===== src/rtl/imem_loader.sv =====
// Program loader: assembles CHUNK_W-bit chunks (LSB chunk first) into WORD_W-bit words and writes them to instruction memory.
// Latency: wr_en one cycle after a word's final chunk is accepted; done rises with the terminating write.
// Backpressure: none; in_valid qualifies each chunk, idle gaps are free, chunks after done are dropped and flag err.
module imem_loader #(
  parameter int CHUNK_W = 5,
  parameter int WORD_W  = 15,
  parameter int DEPTH   = 8,
  localparam int NCHUNK = (WORD_W + CHUNK_W - 1) / CHUNK_W,
  localparam int ADDR_W = $clog2(DEPTH)
) (
  input  logic               clk,
  input  logic               rst,
  input  logic               in_valid,
  input  logic [CHUNK_W-1:0] in_data,
  input  logic               in_last,
  output logic               wr_en,
  output logic [ADDR_W-1:0]  wr_addr,
  output logic [WORD_W-1:0]  wr_data,
  output logic               done,
  output logic [ADDR_W:0]    words_loaded,
  output logic [WORD_W-1:0]  checksum,
  output logic               err
);

  // Assembly register spans whole chunks; bits above WORD_W are simply never written out.
  localparam int TOT_W = NCHUNK * CHUNK_W;
  localparam int CC_W  = (NCHUNK > 1) ? $clog2(NCHUNK) : 1;
  localparam logic [CC_W-1:0]   CC_LAST   = CC_W'(NCHUNK - 1);
  localparam logic [ADDR_W-1:0] ADDR_LAST = ADDR_W'(DEPTH - 1);

  typedef enum logic {LOAD, DONE} state_t;

  state_t            state;
  logic [CC_W-1:0]   cc;
  logic [TOT_W-1:0]  word;
  logic [TOT_W-1:0]  word_next;
  logic [ADDR_W-1:0] addr;

  // Merge the incoming chunk into its little-endian slot of the partial word.
  always_comb begin
    word_next = word;
    word_next[cc*CHUNK_W +: CHUNK_W] = in_data;
  end

  // Loader FSM: chunk assembly, memory write strobe, bookkeeping and sticky error.
  always_ff @(posedge clk) begin
    if (rst) begin
      state        <= LOAD;
      cc           <= '0;
      word         <= '0;
      addr         <= '0;
      wr_en        <= 1'b0;
      wr_addr      <= '0;
      wr_data      <= '0;
      done         <= 1'b0;
      words_loaded <= '0;
      checksum     <= '0;
      err          <= 1'b0;
    end else begin
      wr_en <= 1'b0;
      case (state)
        LOAD: begin
          if (in_valid) begin
            if (cc == CC_LAST) begin
              cc           <= '0;
              word         <= '0;
              wr_en        <= 1'b1;
              wr_addr      <= addr;
              wr_data      <= word_next[WORD_W-1:0];
              addr         <= addr + 1'b1;
              words_loaded <= words_loaded + 1'b1;
              checksum     <= checksum ^ word_next[WORD_W-1:0];
              // in_last only counts on the final chunk; a full memory also ends the load.
              if (in_last || addr == ADDR_LAST) begin
                state <= DONE;
                done  <= 1'b1;
              end
            end else begin
              cc   <= cc + 1'b1;
              word <= word_next;
            end
          end
        end
        DONE: begin
          if (in_valid) err <= 1'b1;
        end
        default: state <= LOAD;
      endcase
    end
  end

endmodule


===== config.mk =====
export PLATFORM = ihp-sg13g2
export DESIGN_NAME = imem_loader
export DESIGN_NICKNAME = d
export VERILOG_FILES = /design/src/rtl/imem_loader.sv
export SDC_FILE = /design/constraint.sdc
export NUM_CORES = 1
export LEC_CHECK = 0
export ABC_AREA = 1
export BUFFER_PORTS_ARGS = -buffer_cell sg13g2_buf_4
export CAP_MARGIN = 20
export CORE_UTILIZATION = 56
export DETAILED_ROUTE_END_ITERATION = 8
export PLACE_DENSITY = 0.94
export SYNTH_ARGS = -nofsm -noshare
export SYNTH_HDL_FRONTEND = slang
export SYNTH_SLANG_ARGS = --single-unit

===== constraint.sdc =====
create_clock -name clk -period 1.5 [get_ports clk]
set_clock_uncertainty 0.2 [all_clocks]
set_input_delay 0.15 -clock clk [delete_from_list [all_inputs] [get_ports clk]]
set_output_delay 0.15 -clock clk [all_outputs]
set_load 0.01 [all_outputs]

===== ihp-sg13g2_excerpts/config.mk =====
# Excerpt of ihp-sg13g2/config.mk
# A value set with ?= is a default, which the design's own settings replace.
export DONT_USE_CELLS += \
sg13g2_lgcp_1 \
sg13g2_sighold \
sg13g2_slgcp_1 \
sg13g2_dfrbp_2
export CORE_MARGIN ?= 17.5
export PLACE_DENSITY ?= 0.65
export MIN_ROUTING_LAYER    ?= Metal2
export MAX_ROUTING_LAYER    ?= Metal5

===== ihp-sg13g2_excerpts/tech.lef =====
# Excerpt of ihp-sg13g2/lef/sg13g2_tech.lef
LAYER Metal2
  TYPE ROUTING ;
  DIRECTION VERTICAL ;
  PITCH 0.48 ;
  WIDTH 0.20 ;
END Metal2
LAYER Metal3
  TYPE ROUTING ;
  DIRECTION HORIZONTAL ;
  PITCH 0.42 ;
  WIDTH 0.20 ;
END Metal3
LAYER Metal4
  TYPE ROUTING ;
  DIRECTION VERTICAL ;
  PITCH 0.48 ;
  WIDTH 0.20 ;
END Metal4
LAYER Metal5
  TYPE ROUTING ;
  DIRECTION HORIZONTAL ;
  PITCH 0.42 ;
  WIDTH 0.20 ;
END Metal5
# Excerpt of ihp-sg13g2/lef/sg13g2_stdcell.lef
SITE CoreSite
  CLASS CORE ;
  SIZE 0.48 BY 3.78 ;
END CoreSite

===== ihp-sg13g2_excerpts/setRC.tcl =====
# Excerpt of ihp-sg13g2/setRC.tcl
# kohm/um and pF/um, for estimates until the routed wires are extracted.
set_layer_rc -layer Metal2 -resistance 2.53519E-03 -capacitance 1.69121E-04
set_layer_rc -layer Metal3 -resistance 1.54329E-03 -capacitance 1.82832E-04
set_layer_rc -layer Metal4 -resistance 6.31424E-04 -capacitance 1.66454E-04
set_layer_rc -layer Metal5 -resistance 6.84051E-04 -capacitance 8.57431E-05
set_wire_rc -signal -resistance 2.07259E-03 -capacitance 1.73072E-04
set_wire_rc -clock -resistance 2.48603E-03 -capacitance 1.44812E-04

===== ihp-sg13g2_excerpts/cells.lib =====
/* Excerpt of the cell library that the flow read, with its values unchanged. Cells: for some kinds
   of gate, the type with the most instances after synthesis of run 1. Some cells of the worst setup
   path after synthesis of run 1 are included. Delay tables are given for some arcs of that path,
   cut to the rows and columns near its slews and loads. The other tables are samples, cut to their
   first index points. Other cells, attributes and tables are omitted. */
/* ihp-sg13g2/lib/sg13g2_stdcell_typ_1p20V_25C.lib */
library (sg13g2_stdcell_typ_1p20V_25C) {
  delay_model : table_lookup;
  capacitive_load_unit (1,pf);
  leakage_power_unit : "1pW";
  time_unit : "1ns";
  voltage_unit : "1V";
  nom_temperature : 25;
  nom_voltage : 1.2;
  operating_conditions (sg13g2_stdcell_typ_1p20V_25C) {
    process : 1;
    temperature : 25;
    voltage : 1.2;
  }
  lu_table_template (TIMING_DELAY_7x7ds1) {
    variable_1 : input_net_transition;
    variable_2 : total_output_net_capacitance;
  }
  power_lut_template (passive_POWER_7x1ds1) {
    variable_1 : input_transition_time;
  }
  cell (sg13g2_a21oi_1) {
    area : 9.072;
    cell_leakage_power : 114.477;
    pin (Y) {
      direction : "output";
      function : "!((A1*A2)+B1)";
      max_capacitance : 0.3;
    }
    pin (A1) {
      direction : "input";
      capacitance : 0.00301392;
    }
    pin (A2) {
      direction : "input";
      capacitance : 0.00304949;
    }
    pin (B1) {
      direction : "input";
      capacitance : 0.00287829;
    }
  }
  cell (sg13g2_a21oi_2) {
    area : 14.5152;
    pin (Y) {
      direction : "output";
      function : "!((A1*A2)+B1)";
      max_capacitance : 0.6;
      timing () {
        related_pin : "A1";
        timing_sense : negative_unate;
        timing_type : combinational;
        cell_rise (TIMING_DELAY_7x7ds1) {
          index_1 ("0.0186, 0.0966, 0.174");
          index_2 ("0.001, 0.0468");
          values ( \
            "0.0426892, 0.17852", \
            "0.0672979, 0.210893", \
            "0.0802396, 0.238021" \
          );
        }
      }
    }
    pin (A1) {
      direction : "input";
      capacitance : 0.00581304;
    }
    pin (A2) {
      direction : "input";
      capacitance : 0.00608028;
    }
    pin (B1) {
      direction : "input";
      capacitance : 0.00564011;
    }
  }
  cell (sg13g2_buf_8) {
    area : 23.5872;
    pin (X) {
      direction : "output";
      function : "A";
      max_capacitance : 2.4;
      timing () {
        related_pin : "A";
        timing_sense : positive_unate;
        timing_type : combinational;
        cell_rise (TIMING_DELAY_7x7ds1) {
          index_1 ("0.0186, 0.0966, 0.174");
          index_2 ("0.001, 0.1872");
          values ( \
            "0.0558704, 0.128711", \
            "0.0936785, 0.167695", \
            "0.118276, 0.194256" \
          );
        }
      }
    }
    pin (A) {
      direction : "input";
      capacitance : 0.00856578;
    }
  }
  cell (sg13g2_dfrbpq_1) {
    area : 48.9888;
    cell_leakage_power : 510.516;
    pin (Q) {
      direction : "output";
      function : "IQ";
      max_capacitance : 0.3;
      timing () {
        related_pin : "CLK";
        timing_sense : non_unate;
        timing_type : rising_edge;
        cell_rise (TIMING_DELAY_7x7ds1) {
          index_1 ("0.0186, 0.0966");
          index_2 ("0.001, 0.0234");
          values ( \
            "0.156312, 0.221556", \
            "0.193883, 0.259702" \
          );
        }
      }
    }
    pin (CLK) {
      direction : "input";
      capacitance : 0.00276968;
      internal_power () {
        rise_power (passive_POWER_7x1ds1) {
          index_1 ("0.0186, 0.0966, 0.174");
          values ( \
            "0.0110468, 0.0106605, 0.0106869" \
          );
        }
      }
    }
    pin (D) {
      direction : "input";
      capacitance : 0.00141962;
    }
    pin (RESET_B) {
      direction : "input";
      capacitance : 0.00508666;
    }
    ff (IQ,IQN) {
      clear : "RESET_B'";
      clocked_on : "CLK";
      next_state : "D";
    }
  }
  cell (sg13g2_inv_1) {
    area : 5.4432;
    cell_leakage_power : 63.0032;
    pin (Y) {
      direction : "output";
      function : "!(A)";
      max_capacitance : 0.3;
    }
    pin (A) {
      direction : "input";
      capacitance : 0.00286745;
    }
  }
  cell (sg13g2_inv_8) {
    area : 18.144;
    pin (Y) {
      direction : "output";
      function : "!(A)";
      max_capacitance : 2.4;
      timing () {
        related_pin : "A";
        timing_sense : negative_unate;
        timing_type : combinational;
        cell_fall (TIMING_DELAY_7x7ds1) {
          index_1 ("0.0186, 0.0966");
          index_2 ("0.001, 0.1872");
          values ( \
            "0.0159371, 0.0723144", \
            "0.0310848, 0.117886" \
          );
        }
      }
    }
    pin (A) {
      direction : "input";
      capacitance : 0.0224507;
    }
  }
  cell (sg13g2_nand2_1) {
    area : 7.2576;
    cell_leakage_power : 81.2456;
    pin (Y) {
      direction : "output";
      function : "!(A*B)";
      max_capacitance : 0.3;
    }
    pin (A) {
      direction : "input";
      capacitance : 0.00288593;
    }
    pin (B) {
      direction : "input";
      capacitance : 0.00297812;
    }
  }
  cell (sg13g2_nand2_2) {
    area : 10.8864;
    pin (Y) {
      direction : "output";
      function : "!(A*B)";
      max_capacitance : 0.6;
      timing () {
        related_pin : "B";
        timing_sense : negative_unate;
        timing_type : combinational;
        cell_fall (TIMING_DELAY_7x7ds1) {
          index_1 ("0.0186, 0.0966, 0.174");
          index_2 ("0.001, 0.0468");
          values ( \
            "0.0335398, 0.133185", \
            "0.0573555, 0.170153", \
            "0.0707263, 0.201703" \
          );
        }
      }
    }
    pin (A) {
      direction : "input";
      capacitance : 0.00559162;
    }
    pin (B) {
      direction : "input";
      capacitance : 0.00571313;
    }
  }
  cell (sg13g2_nor2_1) {
    area : 7.2576;
    cell_leakage_power : 82.9235;
    pin (Y) {
      direction : "output";
      function : "!(A+B)";
      max_capacitance : 0.3;
    }
    pin (A) {
      direction : "input";
      capacitance : 0.00304068;
    }
    pin (B) {
      direction : "input";
      capacitance : 0.00291906;
    }
  }
  cell (sg13g2_nor2_2) {
    area : 10.8864;
    pin (Y) {
      direction : "output";
      function : "!(A+B)";
      max_capacitance : 0.3;
      timing () {
        related_pin : "B";
        timing_sense : negative_unate;
        timing_type : combinational;
        cell_rise (TIMING_DELAY_7x7ds1) {
          index_1 ("0.0186, 0.0966");
          index_2 ("0.001, 0.0234, 0.039");
          values ( \
            "0.0310609, 0.0993172, 0.144975", \
            "0.0515849, 0.133242, 0.179925" \
          );
        }
      }
    }
    pin (A) {
      direction : "input";
      capacitance : 0.00580332;
    }
    pin (B) {
      direction : "input";
      capacitance : 0.00560432;
    }
  }
}

**After elaboration in Yosys (flattened, before gate mapping)**

Index checks and enable logic that the tools add are counted.

- Reduce and logical (&&, ||, !) cells: 6
- Add/subtract/negate cells: 4
- Divide/modulo/power cells: 0
- Shifts and indexed selects: 2
- Magnitude comparators: 0
- Equal/unequal tests: 2
- Multiply operators: 1
- Muxes and demuxes: 8
- Bitwise logic cells: 3

Operators by type and width:

| cell | count |
|---|---|
| $neg 5->34 | 1 |
| $shift 5x34->15 const A | 1 |
| $shiftx 5x34->15 | 1 |
| $bwmux 15 | 1 |
| $mux 15 | 1 |
| $xor 15x15->15 | 1 |
| $mul 2x3->5 const B | 1 |
| $mux 1 | 5 |
| $add 4x1->4 const B | 1 |
| $reduce_and 2->1 | 2 |
| $reduce_and 4->1 | 1 |
| $add 3x1->3 const B | 1 |
| $eq 3x3->1 const B | 1 |
| $reduce_and 3->1 | 1 |
| $reduce_or 3->1 | 1 |
| $add 2x1->2 const B | 1 |
| $eq 2x2->1 const B | 1 |
| $mux 2 | 1 |
| $not 1->1 | 2 |
| $logic_or 1x1->1 | 1 |

- Bits in writable memories: 0
- Latch bits: 0
- Input bits: 9
- Memory bits (read-only): 0
- Memories kept: 0
- Register bits after elaboration: 61

**Depth between registers and ports, before layout**

Gate-level depths: netlist of run 1.

- Depth after elaboration: 6
- Depth in mapped cells: 9
- Gate-level depth less buffers: 8

**Worst setup path before layout of run 1**

Ideal clock, no wire load.

- Path kind: reg2reg
- From: register cc[1]
- To: register wr_data[9]
- Path buffers: 3
- Cell stages (with the launch flop): 10
- Data required time: 1.175 ns
- Library setup time: 0.125 ns
- Setup slack: 0.298 ns
- Arrival: 0.877 ns
- Cells stage by stage: dfrbpq_1 > buf_16 > inv_8 > nor2_2 > inv_2 > nor2_2 > buf_8 > buf_16 > nand2_2 > a21oi_2

- Cells in the longest elaborated chain, start to end: 4
- Elaborated cells between the ends (all ways): 7
- Classes of those cells: 1 x add/sub; 1 x mul; 1 x eq/ne; 2 x shift; 1 x mux; 1 x reduce/logical

Ends and longest elaborated chain:

| what | line | text |
|---|---|---|
| start: declaration | 34 | `logic [CC_W-1:0] cc;` |
| start signal: assignment | 79 | `cc <= cc + 1'b1;` |
| $mul 2x3->5 | 42 | `word_next[cc*CHUNK_W +: CHUNK_W] = in_data;` |
| $neg 5->34 | 42 |  |
| $shiftx 5x34->15 / $shift 5x34->15 (equally long branches) | 42 |  |
| $bwmux 15 | 42 |  |
| end signal: assignment | 69 | `wr_data <= word_next[WORD_W-1:0];` |
| end: declaration | 18 | `output logic [WORD_W-1:0] wr_data,` |

Several ways; a longest one is shown, not always the timed one.
A chain may end at the register's enable or synchronous reset.

**Final worst setup path of run 1**

- From: register state
- To: register addr[1]

- Cells in the longest elaborated chain, start to end: 2

Ends and longest elaborated chain:

| what | line | text |
|---|---|---|
| start: declaration | 33 | `state_t state;` |
| start signal: assignment | 48 | `state <= LOAD;` |
| start signal: assignment | 75 | `state <= DONE;` |
| start signal: assignment | 87 | `default: state <= LOAD;` |
| $not 1->1 (no source line) | -- |  |
| $reduce_and 3->1 (no source line) | -- |  |
| end signal: assignment | 70 | `addr <= addr + 1'b1;` |
| end: declaration | 37 | `logic [ADDR_W-1:0] addr;` |

Every way passes these cells.

**Use of the excerpt's cells after synthesis of run 1**

Cells by type:

| library cell | count | area (um^2) |
|---|---|---|
| nand2_1 | 68 | 493.5 |
| dfrbpq_1 | 56 | 2743.4 |
| a21oi_1 | 36 | 326.6 |
| nor2_1 | 21 | 152.4 |
| nand2_2 | 13 | 141.5 |
| inv_1 | 12 | 65.3 |
| a21oi_2 | 8 | 116.1 |
| nor2_2 | 6 | 65.3 |
| buf_8 | 3 | 70.8 |
| inv_8 | 1 | 18.1 |
| types not in the excerpt (15) | 77 | 809.2 |
| all cells | 301 | 5002.3 |

**Worst setup path after synthesis of run 1, arc by arc**

Ideal clock, no wire load.

- Path kind: reg2reg
- Launch clock arrival: 0.0000 ns

Arc by arc:

| library cell | pins | edges | input transition (ns) | fanout | load capacitance (pF) | arc delay (ns) | arrival at the output (ns) |
|---|---|---|---|---|---|---|---|
| dfrbpq_1 | CLK to Q | rise to rise | 0.0000 | 1 | 0.0173 | 0.1948 | 0.1948 |
| buf_16 | A to X | rise to rise | 0.0798 | 8 | 0.0444 | 0.0942 | 0.2891 |
| inv_8 | A to Y | rise to fall | 0.0277 | 7 | 0.0225 | 0.0246 | 0.3137 |
| nor2_2 | B to Y | fall to rise | 0.0166 | 4 | 0.0206 | 0.0899 | 0.4036 |
| inv_2 | A to Y | rise to fall | 0.1037 | 1 | 0.0055 | 0.0433 | 0.4469 |
| nor2_2 | B to Y | fall to rise | 0.0291 | 4 | 0.0290 | 0.1205 | 0.5674 |
| buf_8 | A to X | rise to rise | 0.1381 | 10 | 0.0588 | 0.1302 | 0.6975 |
| buf_16 | A to X | rise to rise | 0.0469 | 10 | 0.0540 | 0.0802 | 0.7778 |
| nand2_2 | B to Y | rise to fall | 0.0286 | 1 | 0.0059 | 0.0474 | 0.8251 |
| a21oi_2 | A1 to Y | fall to rise | 0.0427 | 1 | 0.0014 | 0.0515 | 0.8766 |

- Arrival: 0.8766 ns
- Data required time: 1.1746 ns
- Setup slack: 0.2980 ns

==> flow_metrics.env, run 1 <==
export IMPL_outcome="completed"
export IMPL_setup_tns_ns=0
export IMPL_peakVddDrop_v=0.00749
export IMPL_synth_cell_types=25
export IMPL_tap_cells=0
export IMPL_wirelength_um=10000
export IMPL_powerDensity_nw_per_um2=458
export IMPL_p_leak_uw=0.180
export IMPL_wl_metal2_um=5710
export IMPL_placed_area_um2=6020
export IMPL_path_cells="inv_1, nand2_2, inv_1, nand2_2, buf_1, nor2_2, nor2_1, nor3_1"
export IMPL_cts_tree="built"
export IMPL_start_kind="flop"
export IMPL_wl_metal4_um=450
export IMPL_slew_headroom=0.905
export IMPL_synth_warnings=1
export IMPL_dr_pass1_iters=4
export IMPL_htree_levels=3
export IMPL_fin_cells=430
export IMPL_worstMarginPinSlew_ns=0.238
export IMPL_critical_path_required_ns=1.40
export IMPL_cp_slowest_cell="dfrbpq_1"
export IMPL_syn_avg_cell_area_um2=16.6
export IMPL_wire_per_inst_um=23.3
export IMPL_first_global_vias=2366
export IMPL_drc=0
export IMPL_grt_pass1_wl_um=15700
export IMPL_cts_buffer_depth=2
export IMPL_vias=2392
export IMPL_dp_hpwl_um=7640
export IMPL_dieHeight_um=130
export IMPL_die_w_um=130
export IMPL_dp_cells=410
export IMPL_timing_final_crit_share=0.944
export IMPL_drv_fanout=0
export IMPL_rows=24
export IMPL_viasPerCell=5.56
export IMPL_ios=49
export IMPL_portBuffers=48
export IMPL_worstSetupPathType="reg -> reg"
export IMPL_cp_end_kind="flop"
export IMPL_cp_top_family="simple AND/OR/NAND/NOR gates"
export IMPL_drv_slew=0
export IMPL_start_util=0.586
export IMPL_dp_slack_ns=0.0720
export IMPL_fin_crit_ns=1.42
export IMPL_multi_input_area_um2=1900
export IMPL_antenna_cells=0
export IMPL_cp_arrival_ns=1.32
export IMPL_final_seq_area_um2=2740
export IMPL_grt_overflow=0
export IMPL_synth_seq_cells=56
export IMPL_track_usage=0.0859
export IMPL_die_area_um2=16800
export IMPL_max_freq_mhz=706
export IMPL_cpPeakStageDelay_ns=0.19
export IMPL_netlist_instances=301
export IMPL_cts_sinks=56
export IMPL_grt_max_degree=9
export IMPL_syn_cell_area_um2=5000
export IMPL_clk_pin_slew_ns=0.06
export IMPL_drtIter0Drc=189
export IMPL_gp_congestion=0.470
export IMPL_insertion_delay_ns=0.24
export IMPL_grt_antenna_before_repair=0
export IMPL_hold_viol=0
export IMPL_hp_class="in -> reg"
export IMPL_synthToLayoutAreaGrowth_pct=26.1
export IMPL_whs_ns=0.0246
export IMPL_final_nets=441
export IMPL_clockRootBuffer="buf_4"
export IMPL_ys_seq_area_frac=0.548
export IMPL_final_fill_count=371
export IMPL_grt_setup_unrepaired="no"
export IMPL_finalInstanceArea_um2=6310
export IMPL_ant_nets=0
export IMPL_core_um2=8530
export IMPL_routed_wl_metal3_um=3860
export IMPL_cts_made_buffers=9
export IMPL_maxCapViolCount=0
export IMPL_cp_max_fo=8
export IMPL_cp_num_buf_inv=3
export IMPL_setup_viol=0
export IMPL_worst_slack_ns=0.0835
export IMPL_drive_above_1_share=0.244
[where the power goes]
part           internal, uW  switching [uW]
sequential             2070            22.8
combinational           104             159
clock                   222             309
[kinds of logic after synthesis]
kind of cell,count (synthesis),share of synthesized area
and+or+nand+nor,164,0.283
DFF,56,0.548
buffers and inverters,31,0.0696
other,1,0.00145
AOI/OAI and AO/OA,49,0.0976
[flip-flops by register name, indices dropped and copies added (netlist names)]
signal	count
wr_addr	3
checksum	15
addr	3
words_loaded	4
wr_en	1
cc	2
err	1
wr_data	15
word	10
done	1
state	1
[tightest hold or removal path, stage by stage]
cell,delay (ns)
buf_4,0.06
nand2b_1,0.12
a21oi_2,0.08
nor2_2,0.03
[cell type report]
cell class / instances / area share
flip-flops and latches: 56 / 0.435
multi-input cells: 213 / 0.302
repair buffers: 82 / 0.164
tie cells: 56 / 0.0644
clock buffers: 9 / 0.0207
inverters: 14 / 0.0144
[cells in the mapped netlist]
cell type	count	area share
a21oi_1	36	0.065
a21oi_2	8	0.023
buf_1	10	0.015
buf_16	2	0.018
buf_2	1	0.0018
buf_4	1	0.0029
buf_8	3	0.014
dfrbpq_1	56	0.55
inv_1	12	0.013
inv_2	1	0.0015
inv_8	1	0.0036
nand2_1	68	0.099
nand2_2	13	0.028
nand2b_1	1	0.0018
nand2b_2	5	0.015
nand3_1	18	0.033
nand4_1	1	0.0022
nor2_1	21	0.030
nor2_2	6	0.013
nor2b_1	14	0.025
nor2b_2	3	0.0076
nor3_1	12	0.022
nor3_2	2	0.0065
o21ai_1	5	0.0091
tiehi	1	0.0015
[metal layers]
metal	part of all wire	track usage	up-vias
Metal5	0	0	-
Metal4	0.045	0	0
Metal3	0.39	0.115	81
Metal2	0.57	0.244	1082
Metal1	-	-	1229
[cell usage in the layout, fill, tap and decap left out, drive strengths merged]
cell type and instances:
nor3 14, tiehi 56, nand2b 6, nor2b 17, a21oi 44, nand2 81, dlygate4sd3 7, inv 14
dfrbpq 56, nor2 27, nand4 1, nand3 18, buf 84, o21ai 5
[per-stage QoR]
stage,power [uW],util
floorplan,2280,-
global placement,2350,0.706
detailed placement,2360,0.706
CTS,2880,0.734
global route,2970,0.739
finish,2890,0.739
[repair_timing]
action	in CTS	in global routing
setup buffers	0	4
gates resized for setup	0	3
endpoints found under the hold margin	12	0
endpoints found under the setup margin	0	6
hold buffers	7	0
[path summary, 6_finish.rpt]
kind / start / end / slack [ns] / depth (start not counted)
min: in_last / done / 0.02 / 4
min reg2reg: err / err / 0.09 / 2
max reg2reg: state / addr[1] / 0.08 / 8
max: state / addr[1] / 0.08 / 8
Power figures use the tool's default switching activity.
==> run 2, diff against run 1 <==
Settings changed: MAX_ROUTING_LAYER set to Metal4.
==> run 2 against run 1 <==
Effect of this change:
- worst hold slack better by 0.0059 ns
- largest power group unchanged
- cell area unchanged
- maximum frequency about the same
- power barely moved
==> flow_metrics.env, run 2 (synthesis gave the netlist of run 1 again) <==
export IMPL_grt_max_degree=9
export IMPL_wirelength_um=10100
export IMPL_layout_commonest_cell="nand2_1"
export IMPL_tap_cells=0
export IMPL_worstSetupPathType="reg -> reg"
export IMPL_outcome="completed"
export IMPL_viasPerCell=5.50
export IMPL_setup_viol=0
export IMPL_final_cell_mix="nand2_1 (68), buf_4 (59), dfrbpq_1 (56), tiehi (56), a21oi_1 (36)"
export IMPL_worstMarginPinSlew_ns=0.234
export IMPL_cts_buffer_depth=2
export IMPL_setup_tns_ns=0
export IMPL_seqPwrFrac=0.725
export IMPL_antenna_cells=0
export IMPL_dr_pass1_iters=4
export IMPL_synthToLayoutAreaGrowth_pct=26.1
export IMPL_worstHoldEndpoint="done"
export IMPL_slew_headroom=0.907
export IMPL_switching_share=0.170
export IMPL_power_switching_uw=491
export IMPL_first_global_vias=2387
export IMPL_clockRootBuffer="buf_4"
export IMPL_cts_sinks=56
export IMPL_grt_setup_unrepaired="no"
export IMPL_grt_overflow=0
export IMPL_dp_hpwl_um=7640
export IMPL_dp_cells=410
export IMPL_drive_above_1_share=0.244
export IMPL_final_nets=441
export IMPL_cp_arrival_ns=1.31
export IMPL_drv_slew=0
export IMPL_max_freq_mhz=706
export IMPL_top_regs="checksum x15, wr_data x15, word x10"
export IMPL_grt_pass1_wl_um=15700
export IMPL_grt_metal2_usage=0.244
export IMPL_insertion_delay_ns=0.23
export IMPL_p_clk_frac=0.183
export IMPL_min_from="in_last"
export IMPL_reg2reg_to="addr[1]"
export IMPL_gp_congestion=0.580
export IMPL_top_usage_layer="Metal2"
export IMPL_cts_made_buffers=9
export IMPL_fin_crit_ns=1.42
export IMPL_drc=0
export IMPL_use_metal3=0.115
export IMPL_ios=49
export IMPL_rr_startpoint="state"
export IMPL_critical_path_required_ns=1.40
export IMPL_ant_nets=0
export IMPL_start_util=0.586
export IMPL_drv_fanout=0
export IMPL_drtIter0Drc=185
export IMPL_portBuffers=48
export IMPL_grt_antenna_before_repair=0
export IMPL_clk_pin_slew_ns=0.05
export IMPL_hold_viol=0
export IMPL_start_kind="flop"
export IMPL_powerDensity_nw_per_um2=458
export IMPL_fin_cells=430
export IMPL_wire_per_inst_um=23.5
export IMPL_hold_depth=4
export IMPL_combPwrFrac=0.092
export IMPL_maxCapViolCount=0
export IMPL_rows=24
export IMPL_grt_util_metal4=0
export IMPL_timing_final_crit_share=0.944
export IMPL_vias=2366
export IMPL_p_leak_uw=0.180
export IMPL_cts_tree="built"
export IMPL_track_usage=0.119
export IMPL_cp_max_fo=8
export IMPL_ff2ff_setup_slack_ns=0.08
export IMPL_core_um2=8530
export IMPL_internal_power_uw=2400
export IMPL_r2r_cells=8
export IMPL_die_area_um2=16800
export IMPL_hp_class="in -> reg"
export IMPL_die_w_um=130
export IMPL_cp_end_kind="flop"
export IMPL_htree_levels=3
export IMPL_dieHeight_um=130
export IMPL_peakVddDrop_v=0.00742
## run 2: repair_timing
item	in CTS	in global routing
setup buffers	0	4
hold endpoints to repair	12	0
gates resized for setup	0	3
hold buffers	7	0
setup endpoints to repair	0	6
## run 2: cell type report
type | count | area, um2
Clock buffer | 9 | 131
Fill cell | 371 | 2230
Inverter | 14 | 90.7
Multi-Input combinational cell | 213 | 1900
Sequential cell | 56 | 2740
Tie cell | 56 | 406
Timing Repair Buffer | 82 | 1030
## run 2: stage by stage
stage          utilization  setup WS, ns  power, uW  hold slack (ns)  instance area [um2]
5_1_grt              0.739       0.00607       2970          0.00558                 6310
6_report             0.739        0.0835       2890           0.0305                 6310
3_5_place_dp         0.706        0.0720       2360           0.0770                 6020
2_1_floorplan            -         0.298       2280           0.0640                 5400
3_3_place_gp         0.706         0.202       2350           0.0778                 6020
4_1_cts              0.734        0.0443       2880           0.0180                 6270
## run 2: metal layers
| layer | routed length, um | share of wire | up-vias |
|---|---|---|---|
| Metal2 | 5770 | 0.57 | 1066 |
| Metal4 | 456 | 0.045 | 0 |
| Metal1 | - | - | 1224 |
| Metal5 | 0 | 0 | - |
| Metal3 | 3860 | 0.38 | 76 |
## run 2: power groups by stage
stage          clock network, uW  registers (uW)  logic (uW)
6_report                     529            2090         264
5_1_grt                      592            2100         287
4_1_cts                      532            2090         253
3_3_place_gp                   0            2120         227
3_5_place_dp                   0            2120         240
2_1_floorplan                  0            2120         164
## run 2: how the worst max path moves through the flow
stage / slack [ns] / startpoint / depth (start not counted) / end
2_1_floorplan: 0.30 / cc[1] / 9 / wr_data[9]
3_3_place_gp: 0.20 / in_valid / 8 / addr[1]
3_5_place_dp: 0.07 / cc[1] / 9 / addr[2]
4_1_cts: 0.04 / cc[1] / 9 / addr[2]
6_report: 0.08 / state / 8 / addr[1]
5_1_grt: 0.006 / cc[1] / 7 / checksum[1]
## run 2: worst max-delay path, cell delays in order, from the launching register on
cell      delay, ns
dfrbpq_1       0.19
inv_1          0.06
nand2_2        0.15
inv_1          0.13
nand2_2        0.14
buf_1          0.14
nor2_2         0.10
nor2_1         0.06
nor3_1         0.10
